File: config.mk
export PLATFORM = asap7
export DESIGN_NAME = sub_word_store
export DESIGN_NICKNAME = d
export VERILOG_FILES = /design/src/rtl/sub_word_store.sv
export SDC_FILE = /design/constraint.sdc
export NUM_CORES = 1
export LEC_CHECK = 0
export BUFFER_PORTS_ARGS = -buffer_cell BUFx2_ASAP7_75t_R
export CORE_ASPECT_RATIO = 1.75
export CORE_MARGIN = 1.2
export CORE_UTILIZATION = 58
export CORNER = WC
export CTS_BUF_LIST = BUFx4_ASAP7_75t_R BUFx8_ASAP7_75t_R
export CTS_CLUSTER_DIAMETER = 15
export CTS_CLUSTER_SIZE = 25
export DETAILED_ROUTE_END_ITERATION = 6
export PLACE_DENSITY_LB_ADDON = 0.15
export SLEW_MARGIN = 20
export SYNTH_ARGS = -nofsm -noshare
export SYNTH_HDL_FRONTEND = slang
export SYNTH_SLANG_ARGS = --single-unit
File: constraint.sdc
# times in ps, capacitances in fF
create_clock -name clk -period 1050 [get_ports clk]
set_input_delay 52.5 -clock clk [delete_from_list [all_inputs] [get_ports clk]]
set_output_delay 52.5 -clock clk [all_outputs]
set_load 1 [all_outputs]
File: src/rtl/sub_word_store.sv
// sub_word_store: read-modify-write engine for sh/sb against a word-only
// data memory. It latches the request, reads the containing word, merges
// the narrowed store value into the addressed lane (little-endian) and
// writes the word back, holding busy for the whole sequence.
//
// Ports
//   clk, rst                 clock, asynchronous active-high reset
//   start, op_half           request pulse (IDLE only); 1 = sh, 0 = sb
//   addr, wdata              byte address and register value, latched on start
//   busy, done, err          stall, one-cycle completion, misalignment (with done)
//   mem_addr, mem_rd         word-aligned address, one-cycle read request
//   mem_rdata, mem_rvalid    read return
//   mem_wr, mem_wdata        one-cycle write strobe and merged word
//
// Build option: define SUB_WORD_STORE_ALIGN_CHECK_EN to reject sh with
// addr[0]=1 (done+err two cycles after start, no memory traffic). Without
// it addr[0] is ignored for sh and err is always 0.
//
// state  | meaning
// IDLE   | waiting for start
// RD     | mem_rd asserted for one cycle
// WAIT   | waiting for mem_rvalid, merged word captured on it
// WR     | mem_wr asserted with merged word
// DONE   | done pulse (misaligned path spends one extra cycle here first)

module sub_word_store #(
  parameter int ADDR_W = 32
) (
  input  logic              clk,
  input  logic              rst,
  input  logic              start,
  input  logic              op_half,
  input  logic [ADDR_W-1:0] addr,
  input  logic [31:0]       wdata,
  output logic              busy,
  output logic              done,
  output logic              err,
  output logic [ADDR_W-1:0] mem_addr,
  output logic              mem_rd,
  input  logic [31:0]       mem_rdata,
  input  logic              mem_rvalid,
  output logic              mem_wr,
  output logic [31:0]       mem_wdata
);

  localparam logic [2:0] S_IDLE = 3'd0;
  localparam logic [2:0] S_RD   = 3'd1;
  localparam logic [2:0] S_WAIT = 3'd2;
  localparam logic [2:0] S_WR   = 3'd3;
  localparam logic [2:0] S_DONE = 3'd4;

`ifdef SUB_WORD_STORE_ALIGN_CHECK_EN
  localparam logic ALIGN_CHK = 1'b1;
`else
  localparam logic ALIGN_CHK = 1'b0;
`endif

  logic [2:0]        state_q, state_d;
  logic              half_q, half_d;
  logic [1:0]        lane_q, lane_d;
  logic [15:0]       data_q, data_d;
  logic [ADDR_W-1:0] mem_addr_q, mem_addr_d;
  logic [31:0]       mem_wdata_q, mem_wdata_d;
  logic              busy_q, busy_d;
  logic              done_q, done_d;
  logic              err_q, err_d;
  logic              rd_q, rd_d;
  logic              wr_q, wr_d;
  logic              misalign;
  logic [31:0]       merged;

  // Bits above the stored width are discarded by definition.
  logic unused_wdata_hi;
  assign unused_wdata_hi = ^wdata[31:16];

  assign misalign = ALIGN_CHK & op_half & addr[0];

  always_comb begin
    merged = mem_rdata;
    if (half_q) begin
      if (lane_q[1]) merged[31:16] = data_q;
      else           merged[15:0]  = data_q;
    end else begin
      case (lane_q)
        2'd0:    merged[7:0]   = data_q[7:0];
        2'd1:    merged[15:8]  = data_q[7:0];
        2'd2:    merged[23:16] = data_q[7:0];
        default: merged[31:24] = data_q[7:0];
      endcase
    end
  end

  always_comb begin
    state_d     = state_q;
    half_d      = half_q;
    lane_d      = lane_q;
    data_d      = data_q;
    mem_addr_d  = mem_addr_q;
    mem_wdata_d = mem_wdata_q;
    busy_d      = busy_q;
    done_d      = 1'b0;
    err_d       = 1'b0;
    rd_d        = 1'b0;
    wr_d        = 1'b0;
    case (state_q)
      S_IDLE: begin
        if (start) begin
          half_d     = op_half;
          lane_d     = addr[1:0];
          data_d     = wdata[15:0];
          mem_addr_d = {addr[ADDR_W-1:2], 2'b00};
          busy_d     = 1'b1;
          if (misalign) begin
            state_d = S_DONE;
          end else begin
            state_d = S_RD;
            rd_d    = 1'b1;
          end
        end
      end
      S_RD: state_d = S_WAIT;
      S_WAIT: begin
        if (mem_rvalid) begin
          mem_wdata_d = merged;
          wr_d        = 1'b1;
          state_d     = S_WR;
        end
      end
      S_WR: begin
        done_d  = 1'b1;
        state_d = S_DONE;
      end
      S_DONE: begin
        // Entered with done_q low only from the misaligned shortcut: emit
        // the done/err pulse one cycle later so it lands two cycles after start.
        if (done_q) begin
          busy_d  = 1'b0;
          state_d = S_IDLE;
        end else begin
          done_d = 1'b1;
          err_d  = ALIGN_CHK;
        end
      end
      default: begin
        busy_d  = 1'b0;
        state_d = S_IDLE;
      end
    endcase
  end

  always_ff @(posedge clk or posedge rst) begin
    if (rst) begin
      state_q     <= S_IDLE;
      half_q      <= 1'b0;
      lane_q      <= 2'd0;
      data_q      <= 16'd0;
      mem_addr_q  <= '0;
      mem_wdata_q <= 32'd0;
      busy_q      <= 1'b0;
      done_q      <= 1'b0;
      err_q       <= 1'b0;
      rd_q        <= 1'b0;
      wr_q        <= 1'b0;
    end else begin
      state_q     <= state_d;
      half_q      <= half_d;
      lane_q      <= lane_d;
      data_q      <= data_d;
      mem_addr_q  <= mem_addr_d;
      mem_wdata_q <= mem_wdata_d;
      busy_q      <= busy_d;
      done_q      <= done_d;
      err_q       <= err_d;
      rd_q        <= rd_d;
      wr_q        <= wr_d;
    end
  end

  assign busy      = busy_q;
  assign done      = done_q;
  assign err       = err_q;
  assign mem_addr  = mem_addr_q;
  assign mem_rd    = rd_q;
  assign mem_wr    = wr_q;
  assign mem_wdata = mem_wdata_q;

endmodule

File: asap7_excerpts/config.mk
# Excerpt of asap7/config.mk
# A value set with ?= is a default, which the design's own settings replace.
export DONT_USE_CELLS          = *x1p*_ASAP7* *xp*_ASAP7*
export DONT_USE_CELLS          += SDF* ICG*
export PLACE_DENSITY ?= 0.60
export MIN_ROUTING_LAYER       ?= M2
export MIN_CLK_ROUTING_LAYER   ?= M4
export MAX_ROUTING_LAYER       ?= M7
File: asap7_excerpts/tech.lef
# Excerpt of asap7/lef/asap7_tech_1x_201209.lef
LAYER M1
  TYPE ROUTING ;
  DIRECTION VERTICAL ;
  PITCH 0.036 ;
  WIDTH 0.018 ;
END M1
LAYER M2
  TYPE ROUTING ;
  DIRECTION HORIZONTAL ;
  WIDTH 0.018 ;
  PITCH 0.045 0.036 ;
END M2
LAYER M3
  TYPE ROUTING ;
  DIRECTION VERTICAL ;
  PITCH 0.036 ;
  WIDTH 0.018 ;
END M3
LAYER M4
  TYPE ROUTING ;
  DIRECTION HORIZONTAL ;
  PITCH 0.048 ;
  WIDTH 0.024 ;
END M4
LAYER M5
  TYPE ROUTING ;
  DIRECTION VERTICAL ;
  PITCH 0.048 ;
  WIDTH 0.024 ;
END M5
LAYER M6
  TYPE ROUTING ;
  DIRECTION HORIZONTAL ;
  PITCH 0.064 ;
  WIDTH 0.032 ;
END M6
LAYER M7
  TYPE ROUTING ;
  DIRECTION VERTICAL ;
  PITCH 0.064 ;
  WIDTH 0.032 ;
  TYPE ROUTING ;
  DIRECTION VERTICAL ;
END M7
# Excerpt of asap7/lef/asap7sc7p5t_28_R_1x_220121a.lef
SITE asap7sc7p5t
  CLASS CORE ;
  SIZE 0.054 BY 0.270 ;
END asap7sc7p5t
File: asap7_excerpts/setRC.tcl
# Excerpt of asap7/setRC.tcl
# kohm/um and fF/um, for estimates until the routed wires are extracted.
set_layer_rc -layer M2 -resistance 4.62311E-02 -capacitance 1.84542E-01
set_layer_rc -layer M3 -resistance 3.63251E-02 -capacitance 1.53955E-01
set_layer_rc -layer M4 -resistance 2.03083E-02 -capacitance 1.89434E-01
set_layer_rc -layer M5 -resistance 1.93005E-02 -capacitance 1.71593E-01
set_layer_rc -layer M6 -resistance 1.18619E-02 -capacitance 1.76146E-01
set_layer_rc -layer M7 -resistance 1.25311E-02 -capacitance 1.47030E-01
set_wire_rc -signal -resistance 3.23151E-02 -capacitance 1.73323E-01
set_wire_rc -clock -resistance 5.13971E-02 -capacitance 1.44549E-01
File: asap7_excerpts/cells.lib
/* Parts of the Liberty data used for synthesis and timing (excerpt, values as in the source). It
   holds, for a selection of cell families, the type with the most instances after synthesis of the
   first run. Some cells of the worst setup path after layout of the first run are included. Some of
   that path's arcs have their delay table, in full. The other tables are samples, cut to their
   first index points. All files have the units and conditions of the first. Other cells, attributes
   and tables are omitted. */
/* asap7/lib/NLDM/asap7sc7p5t_AO_RVT_SS_nldm_211120.lib.gz */
library (asap7sc7p5t_AO_RVT_SS_nldm_211120) {
  delay_model : table_lookup;
  capacitive_load_unit (1,ff);
  leakage_power_unit : "1pW";
  time_unit : "1ps";
  voltage_unit : "1V";
  input_threshold_pct_fall : 50;
  input_threshold_pct_rise : 50;
  nom_temperature : 100;
  nom_voltage : 0.63;
  output_threshold_pct_fall : 50;
  output_threshold_pct_rise : 50;
  slew_lower_threshold_pct_fall : 10;
  slew_lower_threshold_pct_rise : 10;
  slew_upper_threshold_pct_fall : 90;
  slew_upper_threshold_pct_rise : 90;
  operating_conditions (PVT_0P63V_100C) {
    process : 1;
    temperature : 100;
    voltage : 0.63;
  }
  cell (AO21x1_ASAP7_75t_R) {
    area : 0.08748;
    leakage_power () {
      value : 1595.57;
    }
    pin (Y) {
      direction : output;
      function : "(A1 * A2) + (B)";
      max_capacitance : 46.08;
    }
    pin (A1) {
      direction : input;
      capacitance : 0.514506;
    }
    pin (A2) {
      direction : input;
      capacitance : 0.528252;
    }
    pin (B) {
      direction : input;
      capacitance : 0.529141;
    }
  }
}
/* asap7/lib/NLDM/asap7sc7p5t_INVBUF_RVT_SS_nldm_220122.lib.gz */
library (asap7sc7p5t_INVBUF_RVT_SS_nldm_211120) {
  cell (INVx1_ASAP7_75t_R) {
    area : 0.04374;
    leakage_power () {
      value : 707.158;
    }
    pin (Y) {
      direction : output;
      function : "!A";
      max_capacitance : 46.08;
    }
    pin (A) {
      direction : input;
      capacitance : 0.578766;
    }
  }
}
/* asap7/lib/NLDM/asap7sc7p5t_OA_RVT_SS_nldm_211120.lib.gz */
library (asap7sc7p5t_OA_RVT_SS_nldm_211120) {
  lu_table_template (delay_template_7x7_x1) {
    variable_1 : input_net_transition;
    variable_2 : total_output_net_capacitance;
  }
  power_lut_template (power_template_7x7_x1) {
    variable_1 : input_transition_time;
    variable_2 : total_output_net_capacitance;
  }
  cell (OA21x2_ASAP7_75t_R) {
    area : 0.10206;
    leakage_power () {
      value : 2495.68;
    }
    pin (Y) {
      direction : output;
      function : "(A1 * B) + (A2 * B)";
      max_capacitance : 92.16;
      timing () {
        related_pin : "A2";
        timing_sense : positive_unate;
        timing_type : combinational;
        cell_rise (delay_template_7x7_x1) {
          index_1 ("5, 10, 20, 40, 80, 160, 320");
          index_2 ("1.44, 2.88, 5.76, 11.52, 23.04, 46.08, 92.16");
          values ( \
            "29.5848, 35.3592, 45.4641, 64.3641, 101.466, 175.329, 322.85", \
            "31.1378, 36.9426, 47.0642, 66.0335, 103.02, 176.994, 324.393", \
            "34.4244, 40.1702, 50.2731, 69.1992, 106.305, 180.182, 327.698", \
            "40.7443, 46.4653, 56.5357, 75.4078, 112.544, 186.43, 333.962", \
            "50.5105, 56.3339, 66.6191, 85.5884, 122.577, 196.467, 344.012", \
            "64.0367, 69.9439, 80.5234, 99.415, 136.62, 210.302, 357.714", \
            "82.2653, 89.0499, 99.8085, 118.842, 156.047, 230.186, 377.94" \
          );
        }
      }
      internal_power () {
        related_pin : "B";
        when : "(!A1 * A2)";
        rise_power (power_template_7x7_x1) {
          index_1 ("5, 10, 20");
          index_2 ("1.44, 2.88");
          values ( \
            "0.137654, 0.143701", \
            "0.135728, 0.141562", \
            "0.132475, 0.137758" \
          );
        }
      }
    }
    pin (A1) {
      direction : input;
      capacitance : 0.513005;
    }
    pin (A2) {
      direction : input;
      capacitance : 0.542924;
    }
    pin (B) {
      direction : input;
      capacitance : 0.531608;
    }
  }
}
/* asap7/lib/NLDM/asap7sc7p5t_SEQ_RVT_SS_nldm_220123.lib */
library (asap7sc7p5t_SEQ_RVT_SS_nldm_220123) {
  power_lut_template (passive_power_template_7x1) {
    variable_1 : input_transition_time;
  }
  cell (DFFASRHQNx1_ASAP7_75t_R) {
    area : 0.37908;
    leakage_power () {
      value : 4004.39;
    }
    pin (QN) {
      direction : output;
      function : "IQN";
      max_capacitance : 46.08;
    }
    pin (CLK) {
      direction : input;
      capacitance : 0.433982;
      internal_power () {
        when : "(!D * !RESETN * !SETN * !QN)";
        rise_power (passive_power_template_7x1) {
          index_1 ("5, 10, 20");
          values ( \
            "0.212268, 0.210696, 0.208206" \
          );
        }
      }
    }
    pin (D) {
      direction : input;
      capacitance : 0.527811;
    }
    pin (RESETN) {
      direction : input;
      capacitance : 0.704025;
    }
    pin (SETN) {
      direction : input;
      capacitance : 1.02641;
    }
    ff (IQN,IQNN) {
      clear : "!SETN";
      clocked_on : "CLK";
      next_state : "!D";
      preset : "!RESETN";
    }
  }
}
/* asap7/lib/NLDM/asap7sc7p5t_SIMPLE_RVT_SS_nldm_211120.lib.gz */
library (asap7sc7p5t_SIMPLE_RVT_SS_nldm_211120) {
  lu_table_template (delay_template_7x7_x1) {
    variable_1 : input_net_transition;
    variable_2 : total_output_net_capacitance;
  }
  cell (OR3x1_ASAP7_75t_R) {
    area : 0.08748;
    pin (Y) {
      direction : output;
      function : "(A) + (B) + (C)";
      max_capacitance : 46.08;
      timing () {
        related_pin : "C";
        timing_sense : positive_unate;
        timing_type : combinational;
        cell_fall (delay_template_7x7_x1) {
          index_1 ("5, 10, 20, 40, 80, 160, 320");
          index_2 ("0.72, 1.44, 2.88, 5.76, 11.52, 23.04, 46.08");
          values ( \
            "43.1336, 48.6578, 57.6897, 73.1781, 101.795, 157.706, 269.092", \
            "44.2832, 49.8127, 58.8612, 74.3498, 102.966, 158.86, 270.26", \
            "46.2898, 51.8108, 60.8392, 76.32, 104.954, 160.882, 272.265", \
            "49.9615, 55.4759, 64.4735, 79.9924, 108.598, 164.506, 275.89", \
            "55.8616, 61.5917, 70.8082, 86.4769, 115.17, 171.063, 282.463", \
            "63.9555, 70.0792, 79.7669, 95.8531, 124.937, 181.136, 292.48", \
            "75.9836, 82.5547, 92.858, 109.67, 139.301, 195.703, 307.468" \
          );
        }
      }
    }
    pin (A) {
      direction : input;
      capacitance : 0.549179;
    }
    pin (B) {
      direction : input;
      capacitance : 0.510903;
    }
    pin (C) {
      direction : input;
      capacitance : 0.511424;
    }
  }
}
# == Use of the excerpt's cells after synthesis of the first run ==
# synth_cells_by_type
cell,n,total_area_um2
INVx1,92,4.024
DFFASRHQNx1,88,33.359
OA21x2,72,7.348
AO21x1,45,3.937
OR3x1,10,0.875
other types (15),186,18.283
total,493,67.826

# == Worst setup path after layout of the first run, arc by arc ==
# Loads are pin plus wire capacitance. Wire resistance can move a delay away from a plain table lookup.
# layout_launch
kind,register to register
launch_clock_arrival_ps,93.5
# layout_path_arcs
cell,arc,edge_in_out,input_wire_delay_ps,in_slew_ps,fanout,load_fF,cell_delay_ps
DFFASRHQNx1,CLK to QN,rise to rise,0.0,39.9,5,4.25,119.9
NAND2x1,B to Y,rise to fall,0.5,83.4,2,1.40,29.4
OR3x1,C to Y,fall to fall,0.2,33.9,1,0.78,49.3
BUFx3,A to Y,fall to fall,0.1,19.3,58,40.18,88.2
INVx2,A to Y,fall to rise,18.3,164.2,43,28.62,154.8
OA21x2,A2 to Y,rise to rise,4.6,233.9,1,0.68,69.1
# layout_path_end
arrival_ps,628.0
required_ps,1113.3
path_slack_ps,485.3

==> results of run 1 <==
placed cells by master, fill, tap and decap left out:
cell / instances
AND2x2_ASAP7_75t_R: 11
AND3x1_ASAP7_75t_R: 3
AO21x1_ASAP7_75t_R: 45
AOI211x1_ASAP7_75t_R: 2
BUFx2_ASAP7_75t_R: 162
BUFx3_ASAP7_75t_R: 2
BUFx4_ASAP7_75t_R: 10
BUFx4f_ASAP7_75t_R: 1
BUFx8_ASAP7_75t_R: 1
DFFASRHQNx1_ASAP7_75t_R: 88
INVx1_ASAP7_75t_R: 91
INVx2_ASAP7_75t_R: 6
INVx4_ASAP7_75t_R: 2
INVx6_ASAP7_75t_R: 1
NAND2x1_ASAP7_75t_R: 39
OA211x2_ASAP7_75t_R: 32
OA21x2_ASAP7_75t_R: 72
OAI22x1_ASAP7_75t_R: 16
OR2x2_ASAP7_75t_R: 43
OR3x1_ASAP7_75t_R: 10
TIEHIx1_ASAP7_75t_R: 88
TIELOx1_ASAP7_75t_R: 3
XOR2x2_ASAP7_75t_R: 1
registers in the layout, summed over array words and instances (netlist names):
name and count:
mem_wr 1, half_q 1, done 1, lane_q 2
state_q 3, data_q 16, busy 1, mem_addr 30
mem_wdata 32, mem_rd 1
logic make-up after synthesis:
| kind of cell | synth area share, % |
|---|---|
| other | 0.129 |
| flip-flops | 49.2 |
| XOR/XNOR | 0.236 |
| AND/OR/NAND/NOR | 13.7 |
| buffers and inverters | 10.7 |
| AO/OA/AOI/OAI | 26.1 |
routing by layer:
metal | up-vias | track usage (%) | part of all wire (%)
M3 | 364 | 21.2 | 51
M5 | 0 | 5.29 | 7.7
M2 | 2654 | 19.1 | 30
M1 | 1952 | - | -
M6 | 0 | 0 | 0
M7 | - | 0 | 0
M4 | 94 | 4.36 | 11
power groups by stage:
stage	Clock (W)	Sequential, W	Combinational [W]
final	0.0000430	0.000164	0.000223
after detailed placement	0	0.000168	0.000219
after CTS	0.0000435	0.000166	0.000221
after floorplan	0	0.000160	0.000182
after global routing	0.0000457	0.000166	0.000235
after global placement	0	0.000167	0.000216
worst paths after layout:
path	slack (ps)	cells after the start	endpoint
worst max-delay path	485	5	mem_addr[26]
worst min register to register	82	1	mem_wdata[8]
worst max register to register	485	5	mem_addr[26]
worst min-delay path	-2	2	mem_addr[27]
max in group asynchronous	846	3	mem_addr[26]
min in group clk	8	3	state_q[0]
layout make-up:
class / instances / area, um^2
timing repair buffer: 165 / 12.1
clock buffer: 11 / 1.20
tap: 104 / 3.03
multi-input combinational: 274 / 27.1
inverter: 95 / 4.24
clock inverter: 5 / 0.379
fill: 621 / 28.3
sequential: 88 / 33.4
tie: 91 / 3.98
critical path: stages (launching register included):
cell and delay [ps]:
DFFASRHQNx1_ASAP7_75t_R 120, NAND2x1_ASAP7_75t_R 29, OR3x1_ASAP7_75t_R 49, BUFx3_ASAP7_75t_R 88
INVx2_ASAP7_75t_R 155, OA21x2_ASAP7_75t_R 69
through the flow:
| step | worst slack, ps | utilization, % |
|---|---|---|
| after global routing | 472 | 75.1 |
| after floorplan | 588 | - |
| after CTS | 500 | 74.9 |
| after global placement | 518 | 73.0 |
| after detailed placement | 503 | 73.0 |
| final | 485 | 75.1 |
==> summary.md, run 1 <==
- 7.39 ps — Final Skew
- 0 — Post-CTS Resized
- 0 — diodes inserted
- state_q[0] — Reg-to-Reg Start
- 5 — number of endpoints with negative hold slack in the final report
- state_q[0] — startpoint of the most critical setup path
- 0.000153 W — net switching power figure
- 4 — 1st-pass router iterations
- 49.2% — top-area cell type share of the netlist area
- 1.74 um — wire length per cell after detailed routing
- 1.32 mV — worst vdd rail ir drop
- flip-flop — element type at the critical path end
- 100% — async set-reset flop share out of synthesis
- 0.138 um^2 — Avg Inst Size Synth
- 160 um — M4 WL post-DR
- hold timing — violated checks
- 1.15 mm — placed wire-length estimate
- 6.08 — Vias/cell
- 9 — total clock buffers created by CTS
- 88 — clock tree sinks
- 2 — number of buffers on the longest clock path
- 10.2% — Total GRT Usage
- 833 — post-route non-filler standard cell count
- 150 — input/output buffers
- 0 — Overflow after GRT
- 0 — total count of max-transition violations in the final report
- 5064 — Vias
- 40 ps — clock edge transition at the registers on the reported setup and hold paths
- 807 — number of placed instances, taps included
- 58 — critical path fanouts, max
- flip-flop — startpoint type of the worst setup path
- 0.000430 W — Power, Total
- 0.000276 W — internal power contribution
- 825 — NumNets Final
- 0 ps — final-layout setup total negative slack
- 53.8% — post-route clock period utilization
- 0 — number of routed nets with antenna violations
- 25.9% — signed area change from the synthesized netlist to the final layout
- 0 — count of unresolved DRC violations after routing
- 4930 — vias in the first global route
- 177 um^2 — Die Footprint
- 51.9% — combinational power share
- 239 ps — worst-margin pin slew
- 3 — number of H-tree levels
- DFFASRHQNx1_ASAP7_75t_R — dominant register cell in the synthesized netlist
- 628 ps — arrival time at the worst endpoint
- 25.5% — Slew headroom
- 81 — Detailed Route Iter0 Violations
- no — setup repair after global routing missed its margin
- 783 nW — static leakage power
- 59 — largest net degree at the start of global routing
- 20 — distinct cell type count of the synthesized netlist
- 67.8 um^2 — mapped cell area
- 0 — post-CTS setup buffer count
- 38.1% — power share of the sequential group
- 736 um — amount of wire on M3 after detailed routing
- 2.31 mm — wire length of the first global-routing pass
- 94 ps — clock insertion delay at the later pin of the skew report
- built — clock tree from TritonCTS
- 170 — Boundary Pins
- 114 um^2 — CORE AREA
- 565 ps — crit path time final
- 85.4 um^2 — post-route standard cell area excluding fillers
- 493 — count of mapped cells out of synthesis
- INVx1_ASAP7_75t_R, DFFASRHQNx1_ASAP7_75t_R, OA21x2_ASAP7_75t_R, AO21x1_ASAP7_75t_R, OR2x2_ASAP7_75t_R — most frequent cells after synthesis
- 1113 ps — worst path required time
- 0 — final setup violation count
- finished, violations left — status
- DFFASRHQNx1_ASAP7_75t_R — cell taking the most area after synthesis
- 83.1 um^2 — instance area after placement
- 5030 nW/um^2 — Pwr Density
- 10.6 um — die outline width
- 0 — count of max-cap constraint violations
- DFFASRHQNx1_ASAP7_75t_R, OA21x2_ASAP7_75t_R, INVx1_ASAP7_75t_R — main area contributors after synthesis
- 88 — total of flip-flops plus latches after synthesis
- 16.7 um — height of the die
- primary input to asynchronous set/reset pin — worst min-delay path category
- 52 — number of core rows
- 10.0% — clock network power share
- 1770 MHz — achievable frequency
- -1.64 ps — worst hold slack after final layout
- 1.45 mm — Total Routed Length
- 442 um — M2 routed wirelength after detailed routing
- 59.6% — initial cell density of the core
- 1 — Ys Warns
- 47.2% — share of layout cells above drive strength 1
- BUFx4_ASAP7_75t_R — clock root cell
- 0.587 — GPL Wtd Cong
- 49.2% — register area share after synthesis
- 8 — hold buffers post-CTS
- flip-flop to flip-flop — CP Class
- INVx1_ASAP7_75t_R — dominant cell by count in the synthesized netlist
- 35.5% — switching part of the total power
No activity file was read; power rests on OpenSTA's default activity.
==> run 2, diff against run 1 <==
--- a/config.mk
+++ b/config.mk
@@ -8,7 +8,7 @@
 export BUFFER_PORTS_ARGS = -buffer_cell BUFx2_ASAP7_75t_R
 export CORE_ASPECT_RATIO = 1.75
 export CORE_MARGIN = 1.2
-export CORE_UTILIZATION = 58
+export CORE_UTILIZATION = 54
 export CORNER = WC
 export CTS_BUF_LIST = BUFx4_ASAP7_75t_R BUFx8_ASAP7_75t_R
 export CTS_CLUSTER_DIAMETER = 15
==> constraint.sdc (replaced) <==
# times in ps, capacitances in fF
create_clock -name clk -period 535 [get_ports clk]
set_input_delay 26.75 -clock clk [delete_from_list [all_inputs] [get_ports clk]]
set_output_delay 26.75 -clock clk [all_outputs]
set_load 1 [all_outputs]
==> summary.md, run 2 (synthesis results as in run 1) <==
- 187 um^2 — Die Footprint, +6.0%
- 5403 — vias in the first global route, +9.6%
- 0 ps — final-layout setup total negative slack, unchanged
- 927 — post-route non-filler standard cell count, +11%
- flip-flop — startpoint type of the worst setup path
- 4 — Hold Path Cell Cnt
- 4 — 1st-pass router iterations, unchanged
- 0 — number of endpoints with negative hold slack in the final report, -5
- 55.2% — initial cell density of the core, -4.4 points
- 0 — diodes inserted, unchanged
- 29.8% — Slew headroom, +4.4 points
- 5 — number of stages on the worst setup path, unchanged
- 54 — number of core rows, +3.8%
- data_q[7] — Reg2Reg Capture Point
- 35.9% — switching part of the total power, +0.34 points
- BUFx4_ASAP7_75t_R — clock root cell
- 88 — clock tree sinks, unchanged
- 832 um — amount of wire on M3 after detailed routing, +13%
- 0.000309 W — net switching power figure, +100%
- 10.9 um — die outline width, +2.8%
- 10.8% — clock network power share, +0.8 points
- state_q[2] — Reg-to-Reg Start
- 85.3% — post-route clock period utilization, +32 points
- 0 — count of max-cap constraint violations, unchanged
- flip-flop — element type at the critical path end
- 1.59 mm — Total Routed Length, +9.3%
- 5.96 — Vias/cell, -1.9%
- 1.71 um — wire length per cell after detailed routing, -1.8%
- 1 — WP buf/inv, -1
- data_q[7] — Setup crit end
- 127 ps — Largest stage delay, worst path, -28 ps
- 145 um — M4 WL post-DR, -9.4%
- 915 — NumNets Final, +11%
- 36.9% — power share of the sequential group, -1.2 points
- 0 — Overflow after GRT, unchanged
- state_q[2] — startpoint of the most critical setup path
- 44 ps — clock edge transition at the registers on the reported setup and hold paths, +4 ps
- built — clock tree from TritonCTS
- 601 ps — worst path required time, -512 ps
- simple AND/OR/NAND/NOR gates — CP delay by family, top
- complete, no violations — status
- 2.57 mm — wire length of the first global-routing pass, +11%
- 0 — number of routed nets with antenna violations, unchanged
- 123 um^2 — CORE AREA, +8.0%
- 0.000552 W — internal power contribution, +100%
- 36.2% — signed area change from the synthesized netlist to the final layout
- 57 — critical path fanouts, max, -1.7%
- 32 — max reg flops, unchanged
- 0.572 — GPL Wtd Cong, -2.7%
- no — setup repair after global routing missed its margin
- BUFx2_ASAP7_75t_R, INVx1_ASAP7_75t_R, DFFASRHQNx1_ASAP7_75t_R, TIEHIx1_ASAP7_75t_R, OA21x2_ASAP7_75t_R — commonest cells after routing, fill and taps aside
- 79 ps — setup slack of the worst register-to-register path, -407 ps
- 53.0% — share of layout cells above drive strength 1, +5.8 points
- 5 — cell count of the worst reg-to-reg path, unchanged
- 8.40 ps — Final Skew, +1.01 ps
- 10.4% — Total GRT Usage, +0.21 points
- 0 — final setup violation count, unchanged
- 456 ps — crit path time final, -108 ps
- 2 — number of buffers on the longest clock path, unchanged
- 5529 — Vias, +9.2%
- 9330 nW/um^2 — Pwr Density, +85%
- BUFx2_ASAP7_75t_R — commonest non-fill, non-tap cell in the layout
- 877 nW — static leakage power, +12%
- 225 ps — worst-margin pin slew, -14.0 ps
- DFFASRHQNx1_ASAP7_75t_R — standard cell with the maximum stage delay on the critical path
- NAND2x1 -> OR3x1 -> BUFx3 -> OR2x2 -> OA21x2 — chain of cells forming the critical path
- 17.2 um — height of the die, +3.1%
- 1.15 mm — placed wire-length estimate, +0.30%
- 170 — Boundary Pins, unchanged
- 0 — count of unresolved DRC violations after routing, unchanged
- 815 — number of placed instances, taps included, +0.99%
- 510 um — M2 routed wirelength after detailed routing, +15%
- 0 — total count of max-transition violations in the final report, unchanged
- 52.3% — combinational power share, +0.4 points
- 147 — Detailed Route Iter0 Violations, +81%
- 2.61 mV — worst vdd rail ir drop, +98%
- 97 ps — clock insertion delay at the later pin of the skew report, +3 ps
- 3 — number of H-tree levels, unchanged
- flip-flop to flip-flop — CP Class
- 58 — largest net degree at the start of global routing, -1.7%
- 2190 MHz — achievable frequency, +24%
- 9 — total clock buffers created by CTS, unchanged
- primary input to flip-flop — worst min-delay path category
- 0 — Post-CTS Resized, unchanged
- 150 — input/output buffers, unchanged
- 522 ps — arrival time at the worst endpoint, -106 ps
## run 2: layout make-up
type | instances | area [um^2]
timing repair buffer | 255 | 18.8
fill | 644 | 30.4
sequential | 88 | 33.4
multi-input combinational | 274 | 27.1
clock buffer | 11 | 1.27
tie | 91 | 3.98
inverter | 95 | 4.24
clock inverter | 5 | 0.481
tap | 108 | 3.15
## run 2: repair_timing
action	in CTS	in global routing
setup buffers	0	0
hold buffers	92	4
endpoints found under the hold margin	137	3
## run 2: power by group through the flow
stage,clock (W),combinational [W],sequential [W]
CTS,0.0000935,0.000449,0.000318
global route,0.0000989,0.000475,0.000323
finish,0.0000931,0.000451,0.000318
floorplan,0,0.000356,0.000314
global placement,0,0.000433,0.000321
detailed placement,0,0.000439,0.000323
## run 2: worst min path at each step
stage	from	to
4_1_cts	start	state_q[0]
6_report	addr[23]	mem_addr[23]
5_1_grt	addr[23]	mem_addr[23]
2_1_floorplan	wdata[10]	data_q[10]
3_5_place_dp	wdata[14]	data_q[14]
3_3_place_gp	wdata[12]	data_q[12]
## run 2: tightest hold or removal path, delay by kind of cell
| kind | cells | cell delay [ps] |
|---|---|---|
| AOI/OAI and AO/OA | 1 | 24 |
| buffers and inverters | 2 | 49 |
| and+or+nand+nor | 1 | 34 |
## run 2: metrics by stage
stage / total power [W] / area [um^2] / utilization (%) / setup slack (ps) / hold slack (ps)
2_1_floorplan: 0.000670 / 71.7 / - / 99.2 / 41.6
3_3_place_gp: 0.000753 / 83.6 / 68.1 / 99.6 / 67.2
3_5_place_dp: 0.000762 / 83.6 / 68.1 / 92.4 / 67.5
4_1_cts: 0.000861 / 92.1 / 75.0 / 83.9 / 1.75
5_1_grt: 0.000897 / 92.4 / 75.2 / 57.7 / -0.000361
6_report: 0.000862 / 92.4 / 75.2 / 78.7 / 4.96
## run 2: per-layer routing
layer / global-route usage, % / share of wire, % / vias up
M1: - / - / 2132
M2: 20.6 / 32 / 2888
M3: 22.0 / 52 / 409
M4: 3.51 / 9.1 / 100
M5: 4.69 / 6.2 / 0
M6: 0 / 0 / 0
M7: 0 / 0 / -
